The PDK used here is ASAP7 with modified .lib files: the timing, capacitance and power values were changed, while the .lef, .gds and wire RC files are unchanged. All results below are for the modified .lib, and differ from what the original PDK gives.

$ cat src/rtl/msrv_32_dmem_arbiter_if.sv
// Load/store-unit and AHB-lite data-memory signals of the msrv_32 data-memory arbiter.
// The arbiter uses the slave modport. The load/store units and memory side use the master modport.
interface msrv_32_dmem_arbiter_if;
    logic        ld_req_in;
    logic [31:0] ld_addr_in;
    logic        st_req_in;
    logic [31:0] st_addr_in;
    logic [31:0] st_data_in;
    logic [3:0]  st_mask_in;
    logic        ahb_ready_in;
    logic        ahb_resp_in;
    logic [31:0] ahb_rdata_in;
    logic [1:0]  ahb_htrans_out;
    logic [31:0] ms_riscv32_mp_dmadder_out;
    logic        ms_riscv32_mp_dmwr_req_out;
    logic [31:0] ms_riscv32_mp_dmdata_out;
    logic [3:0]  ms_riscv32_mp_dmwr_mask_out;
    logic        ld_ack_out;
    logic [31:0] ld_rdata_out;
    logic        st_ack_out;
    logic        err_out;
    logic        busy_out;

    modport slave (
        input  ld_req_in, ld_addr_in, st_req_in, st_addr_in, st_data_in, st_mask_in,
        input  ahb_ready_in, ahb_resp_in, ahb_rdata_in,
        output ahb_htrans_out, ms_riscv32_mp_dmadder_out, ms_riscv32_mp_dmwr_req_out,
        output ms_riscv32_mp_dmdata_out, ms_riscv32_mp_dmwr_mask_out,
        output ld_ack_out, ld_rdata_out, st_ack_out, err_out, busy_out
    );

    modport master (
        output ld_req_in, ld_addr_in, st_req_in, st_addr_in, st_data_in, st_mask_in,
        output ahb_ready_in, ahb_resp_in, ahb_rdata_in,
        input  ahb_htrans_out, ms_riscv32_mp_dmadder_out, ms_riscv32_mp_dmwr_req_out,
        input  ms_riscv32_mp_dmdata_out, ms_riscv32_mp_dmwr_mask_out,
        input  ld_ack_out, ld_rdata_out, st_ack_out, err_out, busy_out
    );
endinterface

$ cat src/rtl/msrv_32_dmem_arbiter.sv
// Shares the msrv_32 AHB-lite data port between the load and store units.
// Each transfer has a non-overlapped address phase and data phase.
// Define MSRV32_DMEM_TIMEOUT_EN to abort a phase that waits TIMEOUT_CYCLES cycles.
module msrv_32_dmem_arbiter #(
    parameter int unsigned FIXED_PRI      = 0,
    parameter int unsigned TIMEOUT_CYCLES = 16
) (
    input  logic                          ms_riscv32_mp_clk_in,
    input  logic                          ms_riscv32_mp_rst_in,
    msrv_32_dmem_arbiter_if.slave         bus
);

    typedef enum logic [1:0] {StIdle, StAddr, StData} state_e;

    localparam logic [1:0] HtransIdle   = 2'b00;
    localparam logic [1:0] HtransNonseq = 2'b10;

    if (TIMEOUT_CYCLES < 1 || TIMEOUT_CYCLES > 255) begin : g_bad_timeout
        $error("TIMEOUT_CYCLES must lie in 1..255");
    end

    state_e      state_q;
    logic        last_st_q;
    logic        gnt_st_q;
    logic [31:0] wdata_lat_q;
    logic [3:0]  mask_lat_q;
    logic [1:0]  htrans_q;
    logic [31:0] haddr_q;
    logic        hwrite_q;
    logic [31:0] hwdata_q;
    logic [3:0]  hmask_q;
    logic        ld_ack_q;
    logic        st_ack_q;
    logic        err_q;
    logic [31:0] ld_rdata_q;
    logic        busy_q;

    logic pick_st;
    logic data_done;
    logic timeout_hit;
    logic xfer_end;
    logic xfer_err;

    // Round-robin favours the unit not served last; fixed priority always favours the load.
    assign pick_st = bus.st_req_in &&
                     (!bus.ld_req_in || (FIXED_PRI == 0 && !last_st_q));

    assign data_done = (state_q == StData) && bus.ahb_ready_in;

`ifdef MSRV32_DMEM_TIMEOUT_EN
    localparam logic [7:0] TimeoutLimit = 8'(TIMEOUT_CYCLES);

    logic [7:0] wait_cnt_q;

    // The wait that takes the count to TimeoutLimit is the one that aborts.
    assign timeout_hit = (state_q == StAddr || state_q == StData) && !bus.ahb_ready_in &&
                         (wait_cnt_q == TimeoutLimit - 8'd1);

    always_ff @(posedge ms_riscv32_mp_clk_in or negedge ms_riscv32_mp_rst_in) begin
        if (!ms_riscv32_mp_rst_in) begin
            wait_cnt_q <= 8'd0;
        end else if (state_q == StIdle || bus.ahb_ready_in) begin
            wait_cnt_q <= 8'd0;
        end else begin
            wait_cnt_q <= wait_cnt_q + 8'd1;
        end
    end
`else
    assign timeout_hit = 1'b0;
`endif

    assign xfer_end = data_done || timeout_hit;
    assign xfer_err = (data_done && bus.ahb_resp_in) || timeout_hit;

    always_ff @(posedge ms_riscv32_mp_clk_in or negedge ms_riscv32_mp_rst_in) begin
        if (!ms_riscv32_mp_rst_in) begin
            state_q     <= StIdle;
            last_st_q   <= 1'b1;
            gnt_st_q    <= 1'b0;
            wdata_lat_q <= 32'd0;
            mask_lat_q  <= 4'd0;
            htrans_q    <= HtransIdle;
            haddr_q     <= 32'd0;
            hwrite_q    <= 1'b0;
            hwdata_q    <= 32'd0;
            hmask_q     <= 4'd0;
            ld_ack_q    <= 1'b0;
            st_ack_q    <= 1'b0;
            err_q       <= 1'b0;
            ld_rdata_q  <= 32'd0;
            busy_q      <= 1'b0;
        end else begin
            ld_ack_q <= 1'b0;
            st_ack_q <= 1'b0;
            err_q    <= 1'b0;
            case (state_q)
                StIdle: begin
                    if (bus.ld_req_in || bus.st_req_in) begin
                        gnt_st_q    <= pick_st;
                        last_st_q   <= pick_st;
                        wdata_lat_q <= pick_st ? bus.st_data_in : 32'd0;
                        mask_lat_q  <= pick_st ? bus.st_mask_in : 4'd0;
                        htrans_q    <= HtransNonseq;
                        haddr_q     <= pick_st ? bus.st_addr_in : bus.ld_addr_in;
                        hwrite_q    <= pick_st;
                        busy_q      <= 1'b1;
                        state_q     <= StAddr;
                    end
                end
                StAddr: begin
                    if (bus.ahb_ready_in) begin
                        htrans_q <= HtransIdle;
                        hwdata_q <= wdata_lat_q;
                        hmask_q  <= mask_lat_q;
                        state_q  <= StData;
                    end
                end
                StData: begin
                    if (bus.ahb_ready_in && !gnt_st_q) begin
                        ld_rdata_q <= bus.ahb_rdata_in;
                    end
                end
                default: state_q <= StIdle;
            endcase

            // Common completion path for both a normal data phase and a timeout abort.
            if (xfer_end) begin
                htrans_q <= HtransIdle;
                hwrite_q <= 1'b0;
                hwdata_q <= 32'd0;
                hmask_q  <= 4'd0;
                ld_ack_q <= !gnt_st_q;
                st_ack_q <= gnt_st_q;
                err_q    <= xfer_err;
                busy_q   <= 1'b0;
                state_q  <= StIdle;
            end
        end
    end

    assign bus.ahb_htrans_out              = htrans_q;
    assign bus.ms_riscv32_mp_dmadder_out   = haddr_q;
    assign bus.ms_riscv32_mp_dmwr_req_out  = hwrite_q;
    assign bus.ms_riscv32_mp_dmdata_out    = hwdata_q;
    assign bus.ms_riscv32_mp_dmwr_mask_out = hmask_q;
    assign bus.ld_ack_out                  = ld_ack_q;
    assign bus.ld_rdata_out                = ld_rdata_q;
    assign bus.st_ack_out                  = st_ack_q;
    assign bus.err_out                     = err_q;
    assign bus.busy_out                    = busy_q;

endmodule

$ cat src/flat_wrapper.sv
// flat-port wrapper written by rule: the top's interface ports become plain ports
module msrv_32_dmem_arbiter_flat 
#(
    parameter int unsigned FIXED_PRI      = 0,
    parameter int unsigned TIMEOUT_CYCLES = 16
)
  (ms_riscv32_mp_clk_in, ms_riscv32_mp_rst_in, bus_ld_req_in, bus_ld_addr_in, bus_st_req_in, bus_st_addr_in, bus_st_data_in, bus_st_mask_in, bus_ahb_ready_in, bus_ahb_resp_in, bus_ahb_rdata_in, bus_ahb_htrans_out, bus_ms_riscv32_mp_dmadder_out, bus_ms_riscv32_mp_dmwr_req_out, bus_ms_riscv32_mp_dmdata_out, bus_ms_riscv32_mp_dmwr_mask_out, bus_ld_ack_out, bus_ld_rdata_out, bus_st_ack_out, bus_err_out, bus_busy_out);
  msrv_32_dmem_arbiter_if bus_i ();
  input  logic ms_riscv32_mp_clk_in;
  input  logic ms_riscv32_mp_rst_in;
  input wire logic [$bits(bus_i.ld_req_in)-1:0] bus_ld_req_in;
  input wire logic [$bits(bus_i.ld_addr_in)-1:0] bus_ld_addr_in;
  input wire logic [$bits(bus_i.st_req_in)-1:0] bus_st_req_in;
  input wire logic [$bits(bus_i.st_addr_in)-1:0] bus_st_addr_in;
  input wire logic [$bits(bus_i.st_data_in)-1:0] bus_st_data_in;
  input wire logic [$bits(bus_i.st_mask_in)-1:0] bus_st_mask_in;
  input wire logic [$bits(bus_i.ahb_ready_in)-1:0] bus_ahb_ready_in;
  input wire logic [$bits(bus_i.ahb_resp_in)-1:0] bus_ahb_resp_in;
  input wire logic [$bits(bus_i.ahb_rdata_in)-1:0] bus_ahb_rdata_in;
  output wire logic [$bits(bus_i.ahb_htrans_out)-1:0] bus_ahb_htrans_out;
  output wire logic [$bits(bus_i.ms_riscv32_mp_dmadder_out)-1:0] bus_ms_riscv32_mp_dmadder_out;
  output wire logic [$bits(bus_i.ms_riscv32_mp_dmwr_req_out)-1:0] bus_ms_riscv32_mp_dmwr_req_out;
  output wire logic [$bits(bus_i.ms_riscv32_mp_dmdata_out)-1:0] bus_ms_riscv32_mp_dmdata_out;
  output wire logic [$bits(bus_i.ms_riscv32_mp_dmwr_mask_out)-1:0] bus_ms_riscv32_mp_dmwr_mask_out;
  output wire logic [$bits(bus_i.ld_ack_out)-1:0] bus_ld_ack_out;
  output wire logic [$bits(bus_i.ld_rdata_out)-1:0] bus_ld_rdata_out;
  output wire logic [$bits(bus_i.st_ack_out)-1:0] bus_st_ack_out;
  output wire logic [$bits(bus_i.err_out)-1:0] bus_err_out;
  output wire logic [$bits(bus_i.busy_out)-1:0] bus_busy_out;
  assign bus_i.ld_req_in = bus_ld_req_in;
  assign bus_i.ld_addr_in = bus_ld_addr_in;
  assign bus_i.st_req_in = bus_st_req_in;
  assign bus_i.st_addr_in = bus_st_addr_in;
  assign bus_i.st_data_in = bus_st_data_in;
  assign bus_i.st_mask_in = bus_st_mask_in;
  assign bus_i.ahb_ready_in = bus_ahb_ready_in;
  assign bus_i.ahb_resp_in = bus_ahb_resp_in;
  assign bus_i.ahb_rdata_in = bus_ahb_rdata_in;
  assign bus_ahb_htrans_out = bus_i.ahb_htrans_out;
  assign bus_ms_riscv32_mp_dmadder_out = bus_i.ms_riscv32_mp_dmadder_out;
  assign bus_ms_riscv32_mp_dmwr_req_out = bus_i.ms_riscv32_mp_dmwr_req_out;
  assign bus_ms_riscv32_mp_dmdata_out = bus_i.ms_riscv32_mp_dmdata_out;
  assign bus_ms_riscv32_mp_dmwr_mask_out = bus_i.ms_riscv32_mp_dmwr_mask_out;
  assign bus_ld_ack_out = bus_i.ld_ack_out;
  assign bus_ld_rdata_out = bus_i.ld_rdata_out;
  assign bus_st_ack_out = bus_i.st_ack_out;
  assign bus_err_out = bus_i.err_out;
  assign bus_busy_out = bus_i.busy_out;
  msrv_32_dmem_arbiter #(.FIXED_PRI(FIXED_PRI), .TIMEOUT_CYCLES(TIMEOUT_CYCLES)) u_core (.ms_riscv32_mp_clk_in(ms_riscv32_mp_clk_in), .ms_riscv32_mp_rst_in(ms_riscv32_mp_rst_in), .bus(bus_i));
endmodule
$ cat config.mk
export PLATFORM = asap7
export DESIGN_NAME = msrv_32_dmem_arbiter_flat
export DESIGN_NICKNAME = d
export VERILOG_FILES = /design/src/rtl/msrv_32_dmem_arbiter_if.sv /design/src/rtl/msrv_32_dmem_arbiter.sv /design/src/flat_wrapper.sv
export SDC_FILE = /design/constraint.sdc
export NUM_CORES = 1
export LEC_CHECK = 0
export ABC_AREA = 1
export BC_NLDM_LIB_FILES = /design/modified/asap7sc7p5t_AO_RVT_FF_nldm_211120.lib /design/modified/asap7sc7p5t_INVBUF_RVT_FF_nldm_220122.lib /design/modified/asap7sc7p5t_OA_RVT_FF_nldm_211120.lib /design/modified/asap7sc7p5t_SIMPLE_RVT_FF_nldm_211120.lib /design/modified/asap7sc7p5t_SEQ_RVT_FF_nldm_220123.lib
export BUFFER_PORTS_ARGS = -buffer_cell BUFx2_ASAP7_75t_R
export CAP_MARGIN = 20
export CORE_ASPECT_RATIO = 1.2
export CORE_MARGIN = 3
export CORE_UTILIZATION = 30
export CORNER = BC
export CTS_CLUSTER_DIAMETER = 10
export CTS_CLUSTER_SIZE = 14
export DETAILED_ROUTE_END_ITERATION = 10
export REMOVE_ABC_BUFFERS = 1
export SETUP_SLACK_MARGIN = 50.0
export SYNTH_ARGS = -nofsm -noshare
export SYNTH_HDL_FRONTEND = slang
export SYNTH_SLANG_ARGS = --single-unit
$ cat constraint.sdc
# times in ps, capacitances in fF
create_clock -name ms_riscv32_mp_clk_in -period 440 [get_ports ms_riscv32_mp_clk_in]
set_clock_uncertainty 15 [all_clocks]
set_input_delay 0 -clock ms_riscv32_mp_clk_in [delete_from_list [all_inputs] [get_ports ms_riscv32_mp_clk_in]]
set_output_delay 0 -clock ms_riscv32_mp_clk_in [all_outputs]
set_load 2 [all_outputs]
$ cat asap7_excerpts/config.mk
# Some lines of asap7/config.mk
# A value set with ?= is a default, which the design's own settings replace.
export DONT_USE_CELLS          = *x1p*_ASAP7* *xp*_ASAP7*
export DONT_USE_CELLS          += SDF* ICG*
export PLACE_DENSITY ?= 0.60
export MIN_ROUTING_LAYER       ?= M2
export MIN_CLK_ROUTING_LAYER   ?= M4
export MAX_ROUTING_LAYER       ?= M7
$ cat asap7_excerpts/tech.lef
# Some lines of asap7/lef/asap7_tech_1x_201209.lef
LAYER M2
  TYPE ROUTING ;
  DIRECTION HORIZONTAL ;
  WIDTH 0.018 ;
  PITCH 0.045 0.036 ;
END M2
LAYER M3
  TYPE ROUTING ;
  DIRECTION VERTICAL ;
  PITCH 0.036 ;
  WIDTH 0.018 ;
END M3
LAYER M4
  TYPE ROUTING ;
  DIRECTION HORIZONTAL ;
  PITCH 0.048 ;
  WIDTH 0.024 ;
END M4
LAYER M5
  TYPE ROUTING ;
  DIRECTION VERTICAL ;
  PITCH 0.048 ;
  WIDTH 0.024 ;
END M5
LAYER M6
  TYPE ROUTING ;
  DIRECTION HORIZONTAL ;
  PITCH 0.064 ;
  WIDTH 0.032 ;
END M6
LAYER M7
  TYPE ROUTING ;
  DIRECTION VERTICAL ;
  PITCH 0.064 ;
  WIDTH 0.032 ;
  TYPE ROUTING ;
  DIRECTION VERTICAL ;
END M7
# Some lines of asap7/lef/asap7sc7p5t_28_R_1x_220121a.lef
SITE asap7sc7p5t
  CLASS CORE ;
  SIZE 0.054 BY 0.270 ;
END asap7sc7p5t
$ cat asap7_excerpts/setRC.tcl
# Some lines of asap7/setRC.tcl
# kohm/um and fF/um, for estimates until the routed wires are extracted.
set_layer_rc -layer M2 -resistance 4.62311E-02 -capacitance 1.84542E-01
set_layer_rc -layer M3 -resistance 3.63251E-02 -capacitance 1.53955E-01
set_layer_rc -layer M4 -resistance 2.03083E-02 -capacitance 1.89434E-01
set_layer_rc -layer M5 -resistance 1.93005E-02 -capacitance 1.71593E-01
set_layer_rc -layer M6 -resistance 1.18619E-02 -capacitance 1.76146E-01
set_layer_rc -layer M7 -resistance 1.25311E-02 -capacitance 1.47030E-01
set_wire_rc -signal -resistance 3.23151E-02 -capacitance 1.73323E-01
set_wire_rc -clock -resistance 5.13971E-02 -capacitance 1.44549E-01
$ cat asap7_excerpts/modified/cells.lib
/* Modified .lib (not the original ASAP7 values) */
/* An excerpt, not the whole library; the values are the modified ones that the flow read. Cells:
   for some kinds of gate, the type with the most instances after synthesis of the first run. It
   also covers part of the worst setup path after layout of the first run. Some of that path's arcs
   have their delay table, with only the index points near the path's slews and loads. The other
   tables are samples, cut to their first index points. All files have the units and conditions of
   the first. Other cells, attributes and tables are omitted. */
/* /design/modified/asap7sc7p5t_AO_RVT_FF_nldm_211120.lib (modified) */
library (asap7sc7p5t_AO_RVT_FF_nldm_211120) {
  delay_model : table_lookup;
  capacitive_load_unit (1,ff);
  leakage_power_unit : "1pW";
  time_unit : "1ps";
  voltage_unit : "1V";
  nom_voltage : 0.77;
  lu_table_template (delay_template_7x7_x1) {
    variable_1 : input_net_transition;
    variable_2 : total_output_net_capacitance;
  }
  power_lut_template (power_template_7x7_x1) {
    variable_1 : input_transition_time;
    variable_2 : total_output_net_capacitance;
  }
  cell (AOI21x1_ASAP7_75t_R) {
    area : 0.11664;
    leakage_power () {
      value : 46.0518;
    }
    pin (Y) {
      direction : output;
      function : "(!A1 * !B) + (!A2 * !B)";
      max_capacitance : 23.04;
      timing () {
        related_pin : "A2";
        timing_sense : negative_unate;
        timing_type : combinational;
        cell_rise (delay_template_7x7_x1) {
          index_1 ("80, 160");
          index_2 ("0.72, 1.44");
          values ( \
            "20.5728, 24.6185", \
            "27.7143, 32.8388" \
          );
        }
      }
      internal_power () {
        related_pin : "B";
        when : "(!A1 * !A2)";
        rise_power (power_template_7x7_x1) {
          index_1 ("5, 10, 20");
          index_2 ("0.36, 0.72, 1.44");
          values ( \
            "0.305312, 0.309807, 0.314479", \
            "0.300174, 0.302668, 0.307067", \
            "0.304164, 0.305056, 0.306657" \
          );
        }
      }
    }
    pin (A1) {
      direction : input;
      capacitance : 1.1902;
      rise_capacitance : 1.17435;
      fall_capacitance : 1.1902;
    }
    pin (A2) {
      direction : input;
      capacitance : 1.04618;
      rise_capacitance : 1.04529;
      fall_capacitance : 1.04618;
    }
    pin (B) {
      direction : input;
      capacitance : 1.19196;
      rise_capacitance : 1.19196;
      fall_capacitance : 1.18956;
    }
  }
}
/* /design/modified/asap7sc7p5t_INVBUF_RVT_FF_nldm_220122.lib (modified) */
library (asap7sc7p5t_INVBUF_RVT_FF_nldm_211120) {
  lu_table_template (delay_template_7x7_x1) {
    variable_1 : input_net_transition;
    variable_2 : total_output_net_capacitance;
  }
  power_lut_template (power_template_7x7_x1) {
    variable_1 : input_transition_time;
    variable_2 : total_output_net_capacitance;
  }
  cell (BUFx2_ASAP7_75t_R) {
    area : 0.0729;
    leakage_power () {
      value : 46.9684;
    }
    pin (Y) {
      direction : output;
      function : "A";
      max_capacitance : 92.16;
      timing () {
        related_pin : "A";
        timing_sense : positive_unate;
        timing_type : combinational;
        cell_rise (delay_template_7x7_x1) {
          index_1 ("20, 40");
          index_2 ("1.44, 2.88");
          values ( \
            "19.6739, 22.3102", \
            "23.9404, 26.6616" \
          );
        }
      }
    }
    pin (A) {
      direction : input;
      capacitance : 0.773236;
      rise_capacitance : 0.773236;
      fall_capacitance : 0.772786;
    }
  }
  cell (INVx1_ASAP7_75t_R) {
    area : 0.04374;
    leakage_power () {
      value : 12.068;
    }
    pin (Y) {
      direction : output;
      function : "!A";
      max_capacitance : 46.08;
      internal_power () {
        related_pin : "A";
        rise_power (power_template_7x7_x1) {
          index_1 ("5, 10, 20");
          index_2 ("0.72, 1.44, 2.88");
          values ( \
            "0.120208, 0.123803, 0.126753", \
            "0.115739, 0.117903, 0.120093", \
            "0.1173, 0.118146, 0.118851" \
          );
        }
      }
    }
    pin (A) {
      direction : input;
      capacitance : 0.786273;
      rise_capacitance : 0.78623;
      fall_capacitance : 0.786273;
    }
  }
  cell (INVx2_ASAP7_75t_R) {
    area : 0.05832;
    pin (Y) {
      direction : output;
      function : "!A";
      max_capacitance : 92.16;
      timing () {
        related_pin : "A";
        timing_sense : negative_unate;
        timing_type : combinational;
        cell_rise (delay_template_7x7_x1) {
          index_1 ("40, 80");
          index_2 ("5.76, 11.52");
          values ( \
            "22.0065, 31.5571", \
            "29.5704, 42.4918" \
          );
        }
      }
    }
    pin (A) {
      direction : input;
      capacitance : 1.51852;
      rise_capacitance : 1.51741;
      fall_capacitance : 1.51852;
    }
  }
}
/* /design/modified/asap7sc7p5t_OA_RVT_FF_nldm_211120.lib (modified) */
library (asap7sc7p5t_OA_RVT_FF_nldm_211120) {
  lu_table_template (delay_template_7x7_x1) {
    variable_1 : input_net_transition;
    variable_2 : total_output_net_capacitance;
  }
  cell (OAI21x1_ASAP7_75t_R) {
    area : 0.11664;
    leakage_power () {
      value : 45.7873;
    }
    pin (Y) {
      direction : output;
      function : "(!A1 * !A2) + (!B)";
      max_capacitance : 46.08;
      timing () {
        related_pin : "A1";
        timing_sense : negative_unate;
        timing_type : combinational;
        cell_rise (delay_template_7x7_x1) {
          index_1 ("5, 10");
          index_2 ("0.72, 1.44");
          values ( \
            "11.0549, 13.8331", \
            "13.2378, 15.9723" \
          );
        }
      }
    }
    pin (A1) {
      direction : input;
      capacitance : 1.7225;
      rise_capacitance : 1.7225;
      fall_capacitance : 1.70264;
    }
    pin (A2) {
      direction : input;
      capacitance : 1.4997;
      rise_capacitance : 1.49788;
      fall_capacitance : 1.4997;
    }
    pin (B) {
      direction : input;
      capacitance : 1.91666;
      rise_capacitance : 1.9158;
      fall_capacitance : 1.91666;
    }
  }
}
/* /design/modified/asap7sc7p5t_SIMPLE_RVT_FF_nldm_211120.lib (modified) */
library (asap7sc7p5t_SIMPLE_RVT_FF_nldm_250407) {
  lu_table_template (delay_template_7x7) {
    variable_1 : input_net_transition;
    variable_2 : total_output_net_capacitance;
  }
  cell (AND2x2_ASAP7_75t_R) {
    area : 0.08748;
    cell_leakage_power : 47.5225;
    leakage_power () {
      value : 47.5225;
    }
    pin (Y) {
      direction : output;
      function : "(A * B)";
      max_capacitance : 92.16;
      timing () {
        related_pin : "A";
        timing_sense : positive_unate;
        timing_type : combinational;
        cell_rise (delay_template_7x7) {
          index_1 ("5, 10, 20");
          index_2 ("1.44, 2.88");
          values ( \
            "26.974, 31.5928", \
            "28.7745, 33.3888", \
            "31.9877, 36.6265" \
          );
        }
      }
    }
    pin (A) {
      direction : input;
      capacitance : 0.571182;
      rise_capacitance : 0.571182;
      fall_capacitance : 0.559778;
    }
    pin (B) {
      direction : input;
      capacitance : 0.582781;
      rise_capacitance : 0.5819;
      fall_capacitance : 0.582781;
    }
  }
  cell (NAND2x1_ASAP7_75t_R) {
    area : 0.08748;
    cell_leakage_power : 33.5905;
    leakage_power () {
      value : 33.5905;
    }
    pin (Y) {
      direction : output;
      function : "(!A) + (!B)";
      max_capacitance : 46.08;
      timing () {
        related_pin : "B";
        timing_sense : negative_unate;
        timing_type : combinational;
        cell_rise (delay_template_7x7) {
          index_1 ("40, 80");
          index_2 ("2.88, 5.76");
          values ( \
            "30.0945, 42.0902", \
            "40.5031, 56.382" \
          );
        }
      }
    }
    pin (A) {
      direction : input;
      capacitance : 1.42425;
      rise_capacitance : 1.42425;
      fall_capacitance : 1.37981;
    }
    pin (B) {
      direction : input;
      capacitance : 1.42633;
      rise_capacitance : 1.4242;
      fall_capacitance : 1.42633;
    }
  }
  cell (NOR2x1_ASAP7_75t_R) {
    area : 0.08748;
    cell_leakage_power : 16.0555;
    leakage_power () {
      value : 16.0555;
    }
    pin (Y) {
      direction : output;
      function : "(!A * !B)";
      max_capacitance : 46.08;
    }
    pin (A) {
      direction : input;
      capacitance : 1.18749;
      rise_capacitance : 1.1475;
      fall_capacitance : 1.18749;
    }
    pin (B) {
      direction : input;
      capacitance : 1.20357;
      rise_capacitance : 1.20357;
      fall_capacitance : 1.20143;
    }
  }
  cell (NOR2x2_ASAP7_75t_R) {
    area : 0.1458;
    pin (Y) {
      direction : output;
      function : "(!A * !B)";
      max_capacitance : 92.16;
      timing () {
        related_pin : "B";
        timing_sense : negative_unate;
        timing_type : combinational;
        cell_fall (delay_template_7x7) {
          index_1 ("40, 80");
          index_2 ("1.44, 2.88");
          values ( \
            "15.8581, 20.6566", \
            "20.1946, 26.4981" \
          );
        }
      }
    }
    pin (A) {
      direction : input;
      capacitance : 2.29806;
      rise_capacitance : 2.22227;
      fall_capacitance : 2.29806;
    }
    pin (B) {
      direction : input;
      capacitance : 2.42697;
      rise_capacitance : 2.42697;
      fall_capacitance : 2.42237;
    }
  }
  cell (TIEHIx1_ASAP7_75t_R) {
    area : 0.04374;
    cell_leakage_power : 0.302696;
    leakage_power () {
      value : 0.302696;
    }
    pin (H) {
      direction : output;
      function : "1";
    }
  }
  cell (XOR2x2_ASAP7_75t_R) {
    area : 0.16038;
    cell_leakage_power : 100.941;
    leakage_power () {
      value : 100.941;
    }
    pin (Y) {
      direction : output;
      function : "(A * !B) + (!A * B)";
      max_capacitance : 92.16;
      timing () {
        related_pin : "A";
        timing_sense : non_unate;
        timing_type : combinational;
        cell_rise (delay_template_7x7) {
          index_1 ("5, 10");
          index_2 ("1.44, 2.88, 5.76");
          values ( \
            "25.1139, 27.9245, 32.7092", \
            "26.7091, 29.5243, 34.3079" \
          );
        }
      }
    }
    pin (A) {
      direction : input;
      capacitance : 1.40411;
      rise_capacitance : 1.29539;
      fall_capacitance : 1.40411;
    }
    pin (B) {
      direction : input;
      capacitance : 1.52525;
      rise_capacitance : 1.52525;
      fall_capacitance : 1.51603;
    }
  }
}
/* /design/modified/asap7sc7p5t_SEQ_RVT_FF_nldm_220123.lib (modified) */
library (asap7sc7p5t_SEQ_RVT_FF_nldm_220123) {
  lu_table_template (delay_template_7x7) {
    variable_1 : input_net_transition;
    variable_2 : total_output_net_capacitance;
  }
  power_lut_template (passive_power_template_7x1) {
    variable_1 : input_transition_time;
  }
  cell (DFFASRHQNx1_ASAP7_75t_R) {
    area : 0.37908;
    leakage_power () {
      value : 127.75;
    }
    pin (QN) {
      direction : output;
      function : "IQN";
      max_capacitance : 46.08;
      timing () {
        related_pin : "CLK";
        timing_sense : non_unate;
        timing_type : rising_edge;
        cell_fall (delay_template_7x7) {
          index_1 ("10, 20");
          index_2 ("2.88, 5.76, 11.52");
          values ( \
            "83.0665, 99.6308, 126.351", \
            "87.8905, 104.456, 131.172" \
          );
        }
      }
    }
    pin (CLK) {
      direction : input;
      capacitance : 0.714476;
      rise_capacitance : 0.714476;
      fall_capacitance : 0.7142;
      internal_power () {
        when : "(!D * !RESETN * !SETN * !QN)";
        rise_power (passive_power_template_7x1) {
          index_1 ("5, 10");
          values ( \
            "0.297705, 0.293397" \
          );
        }
      }
    }
    pin (D) {
      direction : input;
      capacitance : 0.885269;
      rise_capacitance : 0.885269;
      fall_capacitance : 0.881126;
    }
    pin (RESETN) {
      direction : input;
      capacitance : 1.14013;
      rise_capacitance : 1.14013;
      fall_capacitance : 1.13643;
    }
    pin (SETN) {
      direction : input;
      capacitance : 1.65353;
      rise_capacitance : 1.6502;
      fall_capacitance : 1.65353;
    }
    ff (IQN,IQNN) {
      clear : "!SETN";
      clocked_on : "CLK";
      next_state : "!D";
      preset : "!RESETN";
    }
  }
}
# results with the modified .lib
; ---- Use of the excerpt's cells after synthesis of the first run
[synth_cells_by_type]
columns = cell_type, n, area_um2
row1 = INVx1, 247, 10.804
row2 = AOI21x1, 239, 27.877
row3 = DFFASRHQNx1, 146, 55.346
row4 = NOR2x1, 67, 5.861
row5 = BUFx2, 39, 2.843
row6 = NAND2x1, 34, 2.974
row7 = INVx2, 3, 0.175
row8 = AND2x2, 2, 0.175
row9 = XOR2x2, 1, 0.160
row10 = NOR2x2, 1, 0.146
row11 = OAI21x1, 1, 0.117
row12 = TIEHIx1, 1, 0.044
row13 = other types (8), 61, 5.992
row14 = all cells, 842, 112.514

; ---- Slew, load and delay along the final worst setup path of the first run
; With extracted wires. A load is pins plus wire; the timer also models wire resistance, so a delay can differ from the table's value at that load.
[layout_path_start]
path_type = reg2reg
launch_clock_arrival_ps = 83.3
[layout_arcs]
columns = cell_type, arc, edges, wire_delay_in_ps, input_slew_ps, fanout, output_load_fF, cell_delay_ps
row1 = DFFASRHQNx1, CLK->QN, rise->fall, 0.0, 16.7, 3, 6.47, 105.6
row2 = INVx2, A->Y, fall->rise, 0.8, 78.2, 4, 5.99, 29.5
row3 = NOR2x1, B->Y, rise->fall, 0.4, 37.3, 3, 3.16, 28.3
row4 = NAND2x1, B->Y, fall->rise, 0.4, 54.7, 3, 4.66, 42.1
row5 = NOR2x2, B->Y, rise->fall, 0.3, 54.6, 1, 1.05, 16.0
row6 = BUFx3, A->Y, fall->fall, 0.1, 18.5, 33, 40.54, 36.9
row7 = AOI21x1, A2->Y, fall->rise, 33.4, 132.4, 1, 0.87, 26.2
row8 = BUFx2, A->Y, rise->rise, 0.1, 31.9, 1, 1.00, 21.4
[layout_capture]
arrival_time_ps = 424.9
t_required_ps = 484.8
setup_slack_ps = 59.9

# results with the modified .lib
==> results by group, run 1 <==
GRT
  • GRT Total Usage: 0.06343
  • Number of global-route vias before repair: roughly 8900
  • First-pass GRT wire length: 5056 um
  • Largest net degree at the start of global routing: 63
  • GRT overflow: 0

Detailed routing
  • M4 wire length: around 460 um
  • Routed wl M3: 1894 um
  • DRC Markers: 0
  • DR WL/cell: between 1.5 and 2 um
  • Detailed-route vias per instance: 5.449
  • WL M2: about 1200 um
  • Routed WL: 3801 um
  • Initial drt markers: 95
  • ANT nets after route: 0
  • First-pass detailed-route iteration total: 4
  • Vias: 10890

Synth
  • XOR/XNOR Fraction of Synth Area: 0.001425
  • Largest family of logic cells by synthesized area: compound AO/OA/AOI/OAI gates
  • Simple logic cell fraction of the synthesized area: 0.08877
  • Area share of the largest cell type after synthesis: 0.4919
  • Post-synthesis cell count: 842
  • Library cells used by synthesis: 20
  • Synthesized-area fraction occupied by adder cells: 0
  • Synth Warn #: 1
  • Synthesized flop and latch total: roughly 150
  • Syn Area/Cell: ~0.13 um2
  • Register area share after synthesis: 0.4919
  • Dominant cells by area after synthesis: DFFASRHQNx1 49%, AOI21x1 25%, INVx1 9.6%
  • Netlist Area Pre-Place: about 110 um2
  • Compound-Gate Fraction of Synth Area: 0.2815
  • Area leader, netlist: DFFASRHQNx1

Power and ir drop
  • Switch share: 0.4405
  • Switching power: ~1.5 mW
  • Internal: 1.881 mW
  • Flop pwr share: 0.270
  • Pwr dens: approximately 18000 mW/mm2
  • Leakage power total: 48.96 nW
  • Clock share of power: 0.178
  • Max VDD drop: 5.321 mV
  • Comb power frac: 0.551

Worst setup path
  • Peak fanout along the critical path: 33
  • Worst Setup SP: u_core.state_q[0]
  • Critical path class: reg -> reg
  • Crit path DAT: 425 ps
  • CP required: 485 ps
  • Crit start category: register
  • Worst Setup End Kind: register
  • Reg2reg end: u_core.bus.ld_rdata_out[1]
  • Reg2reg setup slack: 60 ps
  • FF-to-FF path depth: 7
  • Reg2reg start: u_core.state_q[0]
  • Setup crit end: u_core.bus.ld_rdata_out[1]

Clock tree
  • Clock sink count: 146
  • Number of CTS-inserted buffers: 17
  • Root buffer cell: BUFx4
  • Max H-tree Level: 4
  • Clk pin slew, worst setup/hold paths: 20 ps
  • Clk Latency, worst-skew pair: 84 ps
  • Clock tree from TritonCTS: built
  • CTS max path bufs: 2

Flow run
  • Total of max-cap violations: 0

Finish
  • FF/Latch Area: around 55 um2
  • Layout cell share with drive strength beyond 1: 0.4995
  • Area growth syn-to-layout: 68.38%
  • Post-route cell area: 189.5 um2
  • Fillers: 1793
  • Ant diodes: 0
  • Final #Nets: a little under 2000
  • Multi-input gate area: 41.96 um2
  • Filler-free cell count of the finished design: 1998

Status
  • Failing checks: hold timing
  • Status: finished, violations left

Place
  • RePlAce Congestion: approximately 0.53
  • Setup WS pre-CTS: 83.50 ps
  • DP Area: 138.7 um2
  • Cells after DPL: ~1400
  • Dpl hpwl: between 2000 and 2500 um
  • Port buffer count: 243

STA
  • Max-slew violation count: 0
  • Slew HR: 0.3183
  • Setup TNS: 0 ps
  • Final min period: 380.1 ps
  • Final worst-path cycle share: 0.8639
  • Setup ws final: 59.89 ps
  • Final setup vio count: 0
  • Fmax achieved: 2.631 GHz
  • Final hold violation count: 72
  • Slew @ Worst Pin: around 220 ps
  • RSZ-0062 raised after global routing: no
  • Hold_ws: -78.65 ps

Floorplanning
  • Core ar.: around 370 um2
  • Initial Util: 0.3074
  • Row cnt: between 70 and 80
  • DIE WIDTH: 23.68 um
  • Die Area: about 640 um2
  • Top-level port count: 245
  • Die extent in y: approximately 27 um

Min path
  • Hold Crit Class: in -> reg
cell usage in the layout (no fill, tap or decap), drive strengths merged:
cell       synthesis  final
BUF               50    900
INV              251    257
CKINVDC            0      1
XOR2               1      1
DFFASRHQN        146    146
AND2               2      2
NOR2              68     68
AND3               1      1
NOR3               1      1
OAI21              1      1
NAND2             38     38
AO21              42     42
TIELO              1      1
AOI21            239    239
TIEHI              1    146
through the flow:
stage / utilization / power (mW)
after detailed placement: 0.3791 / 2.392
after floorplan: - / 1.960
after global routing: 0.5176 / 3.503
final: 0.5176 / 3.362
after global placement: 0.3787 / 2.376
after CTS: 0.4501 / 3.147
what timing repair did:
action | in CTS | in global routing
hold buffers | 277 | 338
setup buffers | 0 | 1
hold endpoints to repair | 285 | 126
endpoints found under the setup margin | 0 | 10
cell usage after synthesis:
cell type    count
NAND2x1         34
INVx1          247
DFFASRHQNx1    146
NOR2x2           1
BUFx2           39
XOR2x2           1
NOR3x1           1
AND3x1           1
OAI21x1          1
INVx3            1
NOR2x1          67
BUFx6f           7
AND2x2           2
INVx2            3
AO21x1          42
BUFx3            4
NAND2x2          4
TIEHIx1          1
AOI21x1        239
TIELOx1          1
cells by family (layout without fill, tap and decap cells):
group                     count (synthesis)  in the layout
DFF                                     146            146
xor gates and xnor gates                  1              1
buffers and inverters                   301           1158
AOI/OAI and AO/OA                       282            282
and+or+nand+nor                         110            110
other                                     2            147
flip-flops by register name, indices dropped and copies added (netlist names):
signal / cells
u_core.bus.ld_rdata_out: 32
u_core.bus.ms_riscv32_mp_dmadder_out: 32
u_core.bus.ms_riscv32_mp_dmdata_out: 32
u_core.wdata_lat_q: 32
u_core.bus.ms_riscv32_mp_dmwr_mask_out: 4
u_core.mask_lat_q: 4
u_core.state_q: 2
u_core.bus.ahb_htrans_out: 1
u_core.bus.busy_out: 1
u_core.bus.err_out: 1
u_core.bus.ld_ack_out: 1
u_core.bus.ms_riscv32_mp_dmwr_req_out: 1
u_core.bus.st_ack_out: 1
u_core.gnt_st_q: 1
u_core.last_st_q: 1
layer usage:
layer | vias to the layer above | track usage | part of all wire
M4 | 180 | 0.03765 | 0.12
M1 | 4348 | - | -
M7 | - | 0 | 0.0034
M6 | 4 | 0 | 0
M3 | 632 | 0.1255 | 0.50
M5 | 6 | 0.03409 | 0.073
M2 | 5718 | 0.1150 | 0.30
worst min path at each step:
stage	slack (ps)	to	from	depth (start not counted)
after floorplan	-59	u_core.last_st_q	ms_riscv32_mp_rst_in	0
after global placement	-10	u_core.wdata_lat_q[14]	ms_riscv32_mp_rst_in	1
after detailed placement	-12	u_core.wdata_lat_q[14]	ms_riscv32_mp_rst_in	1
after CTS	-89	u_core.bus.ms_riscv32_mp_dmadder_out[27]	bus_st_addr_in[27]	3
after global routing	-81	u_core.bus.ms_riscv32_mp_dmadder_out[17]	bus_ld_addr_in[17]	5
final	-79	u_core.bus.ms_riscv32_mp_dmadder_out[23]	bus_ld_addr_in[23]	5
final cells by class:
cell class                      count  area share
Inverter                          251     0.05833
Timing Repair Buffer              875      0.3408
Clock inverter                      7    0.004156
Tap cell                          154     0.02370
Sequential cell                   146      0.2921
Tie cell                          147     0.03394
Clock buffer                       25     0.02540
Multi-Input combinational cell    393      0.2215
critical path: stages (launching register included):
cell and delay, ps:
DFFASRHQNx1 106, INVx2 30, NOR2x1 28, NAND2x1 42, NOR2x2 16, BUFx3 37
AOI21x1 26, BUFx2 21
power groups by stage:
stage / combinational, mW / sequential [mW] / clock [mW]
after floorplan: 1.03 / 0.931 / 0
after global placement: 1.46 / 0.919 / 0
after detailed placement: 1.47 / 0.922 / 0
after CTS: 1.63 / 0.910 / 0.608
after global routing: 1.96 / 0.924 / 0.622
final: 1.85 / 0.909 / 0.600
No activity file was read; power rests on OpenSTA's default activity.
==> run 2: changes to the inputs <==
==> constraint.sdc (replaced) <==
# times in ps, capacitances in fF
create_clock -name ms_riscv32_mp_clk_in -period 440 [get_ports ms_riscv32_mp_clk_in]
set_clock_uncertainty 15 [all_clocks]
set_input_delay 44 -clock ms_riscv32_mp_clk_in [delete_from_list [all_inputs] [get_ports ms_riscv32_mp_clk_in]]
set_output_delay 44 -clock ms_riscv32_mp_clk_in [all_outputs]
set_load 2 [all_outputs]
# results with the modified .lib
==> results by group, run 2 (synthesis gave the netlist of run 1 again) <==
Clock tree
  • Clock sink count: 146 (unchanged)
  • Max H-tree Level: 4 (unchanged)
  • CTS max path bufs: 2 (unchanged)
  • Number of CTS-inserted buffers: 17 (unchanged)
  • Post-CTS Setup Bufs: 0 (unchanged)
  • Root buffer cell: BUFx4 (unchanged)
  • Clk pin slew, worst setup/hold paths: 19 ps (was 20 ps)
  • Clk Latency, worst-skew pair: 86 ps (was 84 ps)
  • Clock tree from TritonCTS: built (unchanged)

Finish
  • Post-route cell area: 180.8 um2 (was 189.5 um2)
  • Final #Nets: 1854 (was 1969)
  • Commonest non-fill, non-tap cell in the layout: BUFx2 (unchanged)
  • Area growth syn-to-layout: 60.67% (was 68.38%)
  • Commonest non-fill, non-tap cells in the layout: 742 x BUFx2, 247 x INVx1, 239 x AOI21x1 (was 858 x BUFx2, 247 x INVx1, 239 x AOI21x1)
  • Layout cell share with drive strength beyond 1: 0.4662 (was 0.4995)
  • Ant diodes: 0 (unchanged)
  • Filler-free cell count of the finished design: 1883 (was 1998)

Worst setup path
  • Slowest cell delay on critical path: 105 ps (was 106 ps)
  • Crit path DAT: 438 ps (was 425 ps)
  • CP required: 503 ps (was 485 ps)
  • Peak fanout along the critical path: 38 (was 33)
  • CP delay by family, top: buffers and inverters (was flip-flops)
  • Crit-path cells: NAND2x2 > INVx2 > NAND2x2 > INVx3 > AOI21x1 > BUFx2 > INVx1 > BUFx2 (was INVx2 > NOR2x1 > NAND2x1 > NOR2x2 > BUFx3 > AOI21x1 > BUFx2)
  • Worst Setup End Kind: register (unchanged)
  • Crit start category: register (unchanged)
  • Max stage delay cell, worst path: DFFASRHQNx1 (unchanged)
  • WP buf/inv: 5 (was 3)
  • Critical path class: reg -> reg (unchanged)

Detailed routing
  • Vias: 10460 (was 10890)
  • DR WL/cell: 1.920 um (was 1.902 um)
  • Detailed-route vias per instance: 5.553 (was 5.449)
  • Routed WL: 3615 um (was 3801 um)
  • First-pass detailed-route iteration total: 3 (was 4)
  • DRC Markers: 0 (unchanged)
  • ANT nets after route: 0 (unchanged)
  • Initial drt markers: 119 (was 95)

STA
  • RSZ-0062 raised after global routing: no (unchanged)
  • Final setup vio count: 0 (unchanged)
  • Final worst-path cycle share: 0.8525 (was 0.8639)
  • Final min period: 375.1 ps (was 380.1 ps)
  • Fmax achieved: 2.666 GHz (was 2.631 GHz)
  • Setup TNS: 0 ps (unchanged)
  • Slew @ Worst Pin: 214.3 ps (was 218.1 ps)
  • Max-slew violation count: 0 (unchanged)
  • Slew HR: 0.3304 (was 0.3183)
  • Final hold violation count: 0 (was 72)

Power and ir drop
  • Pwr dens: 18270 mW/mm2 (was 17750 mW/mm2)
  • Leakage power total: 46.07 nW (was 48.96 nW)
  • Max VDD drop: 4.240 mV (was 5.321 mV)

Floorplanning
  • Initial Util: 0.3074 (unchanged)
  • Die Area: 644.4 um2 (unchanged)
  • Top-level port count: 245 (unchanged)
  • DIE WIDTH: 23.68 um (unchanged)
  • Die extent in y: 27.21 um (unchanged)
  • Core ar.: 366.0 um2 (unchanged)
  • Row cnt: 77 (unchanged)

GRT
  • GRT Total Usage: 0.06437 (was 0.06343)
  • Number of global-route vias before repair: 9322 (was 8946)
  • Largest net degree at the start of global routing: 63 (unchanged)
  • First-pass GRT wire length: 5145 um (was 5056 um)
  • GRT overflow: 0 (unchanged)

Place
  • RePlAce Congestion: 0.5330 (was 0.5266)
  • DP Area: 138.9 um2 (was 138.7 um2)
  • Cells after DPL: 1351 (was 1350)
  • Dpl hpwl: 2418 um (was 2409 um)
  • Port buffer count: 243 (unchanged)

Flow run
  • Total of max-cap violations: 0 (unchanged)

Status
  • Status: completed (was finished, violations left)

Min path
  • Hold Crit Class: in -> reg (unchanged)
run 2: cell types whose count changed in the layout (fill, tap and decap cells not counted), moves of 2 or more:
cell    previous run  this run
BUFx2            858       742
INVx3              5         8
INVx6              0         4
BUFx4f             3         1
run 2: repair_timing:
item	CTS	global route
endpoints found under the hold margin	172	41
setup endpoints to repair	0	25
hold buffers	279	221
run 2: routing by layer:
layer / routed length [um] / track usage / vias to the layer above / share of wire
M5: 308 / 0.03915 / 2 / 0.085
M6: 0 / 0 / 0 / 0
M1: - / - / 4118 / -
M7: 0 / 0 / - / 0
M4: 454 / 0.03843 / 163 / 0.13
M2: 1110 / 0.1149 / 5570 / 0.31
M3: 1741 / 0.1254 / 604 / 0.48
run 2: path summary, 6_finish.rpt:
path                                        start                                  endpoint  slack, ps  cells past startpoint
hold reg to reg            u_core.wdata_lat_q[26]   u_core.bus.ms_riscv32_mp_dmdata_out[26]         57                      2
min in group asynchronous    ms_riscv32_mp_rst_in                          u_core.last_st_q          5                      6
max in group asynchronous    ms_riscv32_mp_rst_in  u_core.bus.ms_riscv32_mp_dmadder_out[11]        322                      6
setup / recovery                u_core.state_q[0]                    u_core.wdata_lat_q[19]         65                      8
setup reg to reg                u_core.state_q[0]                    u_core.wdata_lat_q[19]         65                      8
hold / removal                 bus_st_data_in[30]                    u_core.wdata_lat_q[30]          3                      7
run 2: worst register-to-register path, stage delays in order (launching register included):
cell and delay [ps]:
DFFASRHQNx1 105, NAND2x2 30, INVx2 34, NAND2x2 35, INVx3 36, AOI21x1 66, BUFx2 22, INVx1 7
BUFx2 16
run 2: final cells by class:
cell class | instances | area [um2]
repair buffers | 760 | 56.15
flip-flops and latches | 146 | 55.35
fillers | 1831 | 185.2
multi-input cells | 393 | 41.96
clock inverters | 12 | 1.341
inverters | 251 | 11.07
tie cells | 147 | 6.430
clock buffers | 20 | 3.995
well taps | 154 | 4.491
run 2: power breakdown:
group / switching, mW / internal [mW]
Sequential: 0.147 / 0.758
Combinational: 1.05 / 0.779
Clock: 0.287 / 0.286
Total: 1.48 / 1.82
run 2: through the flow:
stage | worst slack, ps | utilization | hold slack (ps) | total power, mW
after floorplan | -23.45 | - | -15.36 | 1.960
after global placement | 88.43 | 0.3795 | 40.29 | 2.377
after detailed placement | 83.79 | 0.3795 | 40.50 | 2.390
after CTS | 58.59 | 0.4499 | -47.77 | 3.232
after global routing | 52.92 | 0.4939 | 0.6089 | 3.445
final | 64.91 | 0.4939 | 2.921 | 3.303
==> run 3: changes to the inputs <==
--- a/config.mk
+++ b/config.mk
@@ -7,3 +7,2 @@
 export LEC_CHECK = 0
-export ABC_AREA = 1
 export BC_NLDM_LIB_FILES = /design/modified/asap7sc7p5t_AO_RVT_FF_nldm_211120.lib /design/modified/asap7sc7p5t_INVBUF_RVT_FF_nldm_220122.lib /design/modified/asap7sc7p5t_OA_RVT_FF_nldm_211120.lib /design/modified/asap7sc7p5t_SIMPLE_RVT_FF_nldm_211120.lib /design/modified/asap7sc7p5t_SEQ_RVT_FF_nldm_220123.lib
==> constraint.sdc (replaced) <==
# times in ps, capacitances in fF
create_clock -name ms_riscv32_mp_clk_in -period 440 [get_ports ms_riscv32_mp_clk_in]
set_clock_uncertainty 15 [all_clocks]
set_input_delay 0 -clock ms_riscv32_mp_clk_in [delete_from_list [all_inputs] [get_ports ms_riscv32_mp_clk_in]]
set_output_delay 0 -clock ms_riscv32_mp_clk_in [all_outputs]
set_load 2 [all_outputs]
# results with the modified .lib
==> results by group, run 3 <==
Finish
  • Commonest non-fill, non-tap cells in the layout: 738 x BUFx2, 148 x INVx1, 146 x DFFASRHQNx1, 146 x TIEHIx1, 66 x AO21x1 (was 742 x BUFx2, 247 x INVx1, 239 x AOI21x1)
  • Area growth syn-to-layout: 75.28% (was 60.67%)
  • Fillers: 1473 (was 1831)
  • Ant diodes: 0 (unchanged)
  • Multi-input gate area: 27.56 um2 (was 41.96 um2)
  • Layout cell share with drive strength beyond 1: 0.5818 (was 0.4662)
  • Commonest non-fill, non-tap cell in the layout: BUFx2 (unchanged)
  • Final #Nets: 1605 (was 1854)
  • FF/Latch Area: 55.35 um2 (unchanged)
  • Finished Core Util: 0.5379 (was 0.4939)

Floorplanning
  • Die extent in y: 25.29 um (was 27.21 um)
  • Core ar.: 303.1 um2 (was 366.0 um2)
  • Top-level port count: 245 (unchanged)
  • DIE WIDTH: 22.07 um (was 23.68 um)
  • Die Area: 558.2 um2 (was 644.4 um2)
  • Row cnt: 70 (was 77)
  • Initial Util: 0.3069 (was 0.3074)

STA
  • Fmax achieved: 2.738 GHz (was 2.666 GHz)
  • Slew @ Worst Pin: 203.9 ps (was 214.3 ps)
  • Hold_ws: -60.25 ps (was 2.921 ps)
  • RSZ-0062 raised after global routing: no (unchanged)
  • Slew HR: 0.3629 (was 0.3304)
  • Final setup vio count: 0 (unchanged)
  • Setup ws final: 74.80 ps (was 64.91 ps)
  • Max-slew violation count: 0 (unchanged)
  • Final worst-path cycle share: 0.8300 (was 0.8525)
  • Final min period: 365.2 ps (was 375.1 ps)
  • Final hold violation count: 73 (was 0)

Power and ir drop
  • Tot Pwr: 2.900 mW (was 3.303 mW)
  • Max VDD drop: 5.622 mV (was 4.240 mV)
  • Leakage power total: 41.90 nW (was 46.07 nW)
  • Pwr dens: 17780 mW/mm2 (was 18270 mW/mm2)

Clock tree
  • Root buffer cell: BUFx4 (unchanged)
  • Clk Latency, worst-skew pair: 83 ps (was 86 ps)
  • CTS max path bufs: 2 (unchanged)
  • Clk pin slew, worst setup/hold paths: 21 ps (was 19 ps)
  • Clock tree from TritonCTS: built (unchanged)
  • Max H-tree Level: 4 (unchanged)
  • Post-CTS Hold Buffers: 226 (was 279)
  • Post-CTS Setup Bufs: 0 (unchanged)
  • Clock sink count: 146 (unchanged)
  • Number of CTS-inserted buffers: 17 (unchanged)

Detailed routing
  • First-pass detailed-route iteration total: 4 (was 3)
  • ANT nets after route: 0 (unchanged)
  • Routed wl M3: 1587 um (was 1741 um)
  • Routed WL: 3383 um (was 3615 um)
  • DRC Markers: 0 (unchanged)
  • DR WL/cell: 2.088 um (was 1.920 um)
  • Initial drt markers: 265 (was 119)
  • M4 wire length: 514 um (was 454 um)
  • Vias: 9221 (was 10460)
  • WL M2: 988 um (was 1110 um)
  • Detailed-route vias per instance: 5.692 (was 5.553)

Worst setup path
  • Crit path DAT: 413 ps (was 438 ps)
  • Slowest cell delay on critical path: 97 ps (was 105 ps)
  • Reg2reg end: u_core.wdata_lat_q[5] (was u_core.wdata_lat_q[19])
  • CP most frequent cell: BUFx2
  • Crit start category: register (unchanged)
  • WP buf/inv: 3 (was 5)
  • Reg2reg setup slack: 75 ps (was 65 ps)
  • Worst Setup End Kind: register (unchanged)
  • Crit-path cells: OA21x2 > BUFx3 > AO32x1 > BUFx2 > BUFx2 (was NAND2x2 > INVx2 > NAND2x2 > INVx3 > AOI21x1 > BUFx2 > INVx1 > BUFx2)
  • CP delay by family, top: compound AO/OA/AOI/OAI gates (was buffers and inverters)
  • FF-to-FF path depth: 5 (was 8)
  • Peak fanout along the critical path: 47 (was 38)
  • Max stage delay cell, worst path: OA21x2 (was DFFASRHQNx1)
  • CP required: 488 ps (was 503 ps)
  • Critical path class: reg -> reg (unchanged)
  • Reg2reg start: u_core.last_st_q (was u_core.state_q[0])

Synth
  • Netlist Area Pre-Place: 93.02 um2 (was 112.5 um2)
  • Main flop type after synthesis: DFFASRHQNx1 (unchanged)
  • Area leader, netlist: DFFASRHQNx1 (unchanged)
  • Asr flop ratio synth: 1.000 (unchanged)
  • Dominant cells by area after synthesis: DFFASRHQNx1 59%, INVx1 7.0%, AO21x1 6.2% (was DFFASRHQNx1 49%, AOI21x1 25%, INVx1 9.6%)
  • Library cells used by synthesis: 22 (was 20)
  • Synth Warn #: 1 (unchanged)
  • Post-synthesis cell count: 588 (was 842)
  • Synthesized flop and latch total: 146 (unchanged)
  • Commonest cells post-synth: 148 x INVx1, 146 x DFFASRHQNx1, 66 x AO21x1, 37 x AO32x1, 36 x OAI22x1 (was 247 x INVx1, 239 x AOI21x1, 146 x DFFASRHQNx1, 67 x NOR2x1, 42 x AO21x1)
  • Register area share after synthesis: 0.5950 (was 0.4919)
  • Area share of the largest cell type after synthesis: 0.5950 (was 0.4919)
  • Most frequent cell after synthesis: INVx1 (unchanged)
  • Syn Area/Cell: 0.1582 um2 (was 0.1336 um2)

Status
  • Status: finished, violations left (was completed)
  • Failing checks: hold timing

Place
  • Dpl hpwl: 2133 um (was 2418 um)
  • Port buffer count: 243 (unchanged)
  • Setup WS pre-CTS: 108.6 ps (was 83.79 ps)
  • RePlAce Congestion: 0.5444 (was 0.5330)

Min path
  • Hold Crit Class: in -> reg (unchanged)
  • Hold EP: u_core.bus.ms_riscv32_mp_dmadder_out[26] (was u_core.wdata_lat_q[30])
  • Hold_sp: bus_ld_addr_in[26] (was bus_st_data_in[30])
  • Worst Hold Depth: 3 (was 7)

GRT
  • Largest net degree at the start of global routing: 75 (was 63)
  • First-pass GRT wire length: 4394 um (was 5145 um)
  • Number of global-route vias before repair: 7668 (was 9322)
  • GRT overflow: 0 (unchanged)
  • GRT Total Usage: 0.06343 (was 0.06437)

Flow run
  • Total of max-cap violations: 0 (unchanged)
## run 3: cell types whose count changed after synthesis, moves of 31 or more
cell     change
AND2x2      +31
NAND2x1     -32
AO32x1      +37
NOR2x1      -35
INVx1       -99
OA22x2      +32
OAI22x1     +36
AOI21x1    -239
## run 3: worst max path at each step
stage / slack [ps] / to / from / depth (start not counted)
after floorplan: -87 / u_core.bus.ms_riscv32_mp_dmdata_out[0] / u_core.state_q[1] / 4
final: 75 / u_core.wdata_lat_q[5] / u_core.last_st_q / 5
after detailed placement: 109 / u_core.bus.ld_rdata_out[6] / u_core.state_q[1] / 4
after global routing: 63 / u_core.wdata_lat_q[5] / u_core.last_st_q / 5
after global placement: 111 / u_core.bus.ld_rdata_out[6] / u_core.state_q[1] / 4
after CTS: 95 / u_core.wdata_lat_q[14] / u_core.last_st_q / 4
## run 3: cell families (layout without fill, tap and decap cells)
group / count (synthesis) / in the layout / share of synthesized area
buffers and inverters: 187 / 934 / 0.1082
AO/OA/AOI/OAI: 177 / 177 / 0.2221
other: 2 / 147 / 0.0009404
AND/OR/NAND/NOR: 76 / 76 / 0.07382
flip-flops: 146 / 146 / 0.5950
## run 3: layer usage
| metal | global-route usage | part of all wire | vias up |
|---|---|---|---|
| M1 | - | - | 3525 |
| M2 | 0.1120 | 0.29 | 4858 |
| M3 | 0.1167 | 0.47 | 665 |
| M4 | 0.04847 | 0.15 | 173 |
| M5 | 0.03800 | 0.086 | 0 |
| M6 | 0 | 0 | 0 |
| M7 | 0 | 0 | - |
## run 3: area by class of cell
class / instances / area share
Sequential cell: 146 / 0.3394
Tie cell: 147 / 0.03943
Inverter: 148 / 0.03970
Clock inverter: 12 / 0.01636
Clock buffer: 20 / 0.02870
Multi-Input combinational cell: 253 / 0.1690
Tap cell: 140 / 0.02504
Timing Repair Buffer: 754 / 0.3423
## run 3: through the flow
| step | std cells | cell area, um2 | setup TNS (ps) |
|---|---|---|---|
| after floorplan | 694 | 95.78 | -3226 |
| final | 1620 | 163.0 | 0 |
| after global routing | 1620 | 163.0 | 0 |
| after global placement | 1090 | 119.2 | 0 |
| after detailed placement | 1090 | 119.2 | 0 |
| after CTS | 1348 | 143.2 | 0 |
## run 3: worst register-to-register path: stages, from the launching register on
cell and delay [ps]:
DFFASRHQNx1 90, OA21x2 97, BUFx3 80, AO32x1 31, BUFx2 18, BUFx2 15
## run 3: power by group
group          total, mW  leakage, nW  internal [mW]  switching, mW
Clock              0.659         2.92          0.345          0.314
Combinational       1.40         27.9          0.678          0.719
Sequential         0.843         11.1          0.681          0.162
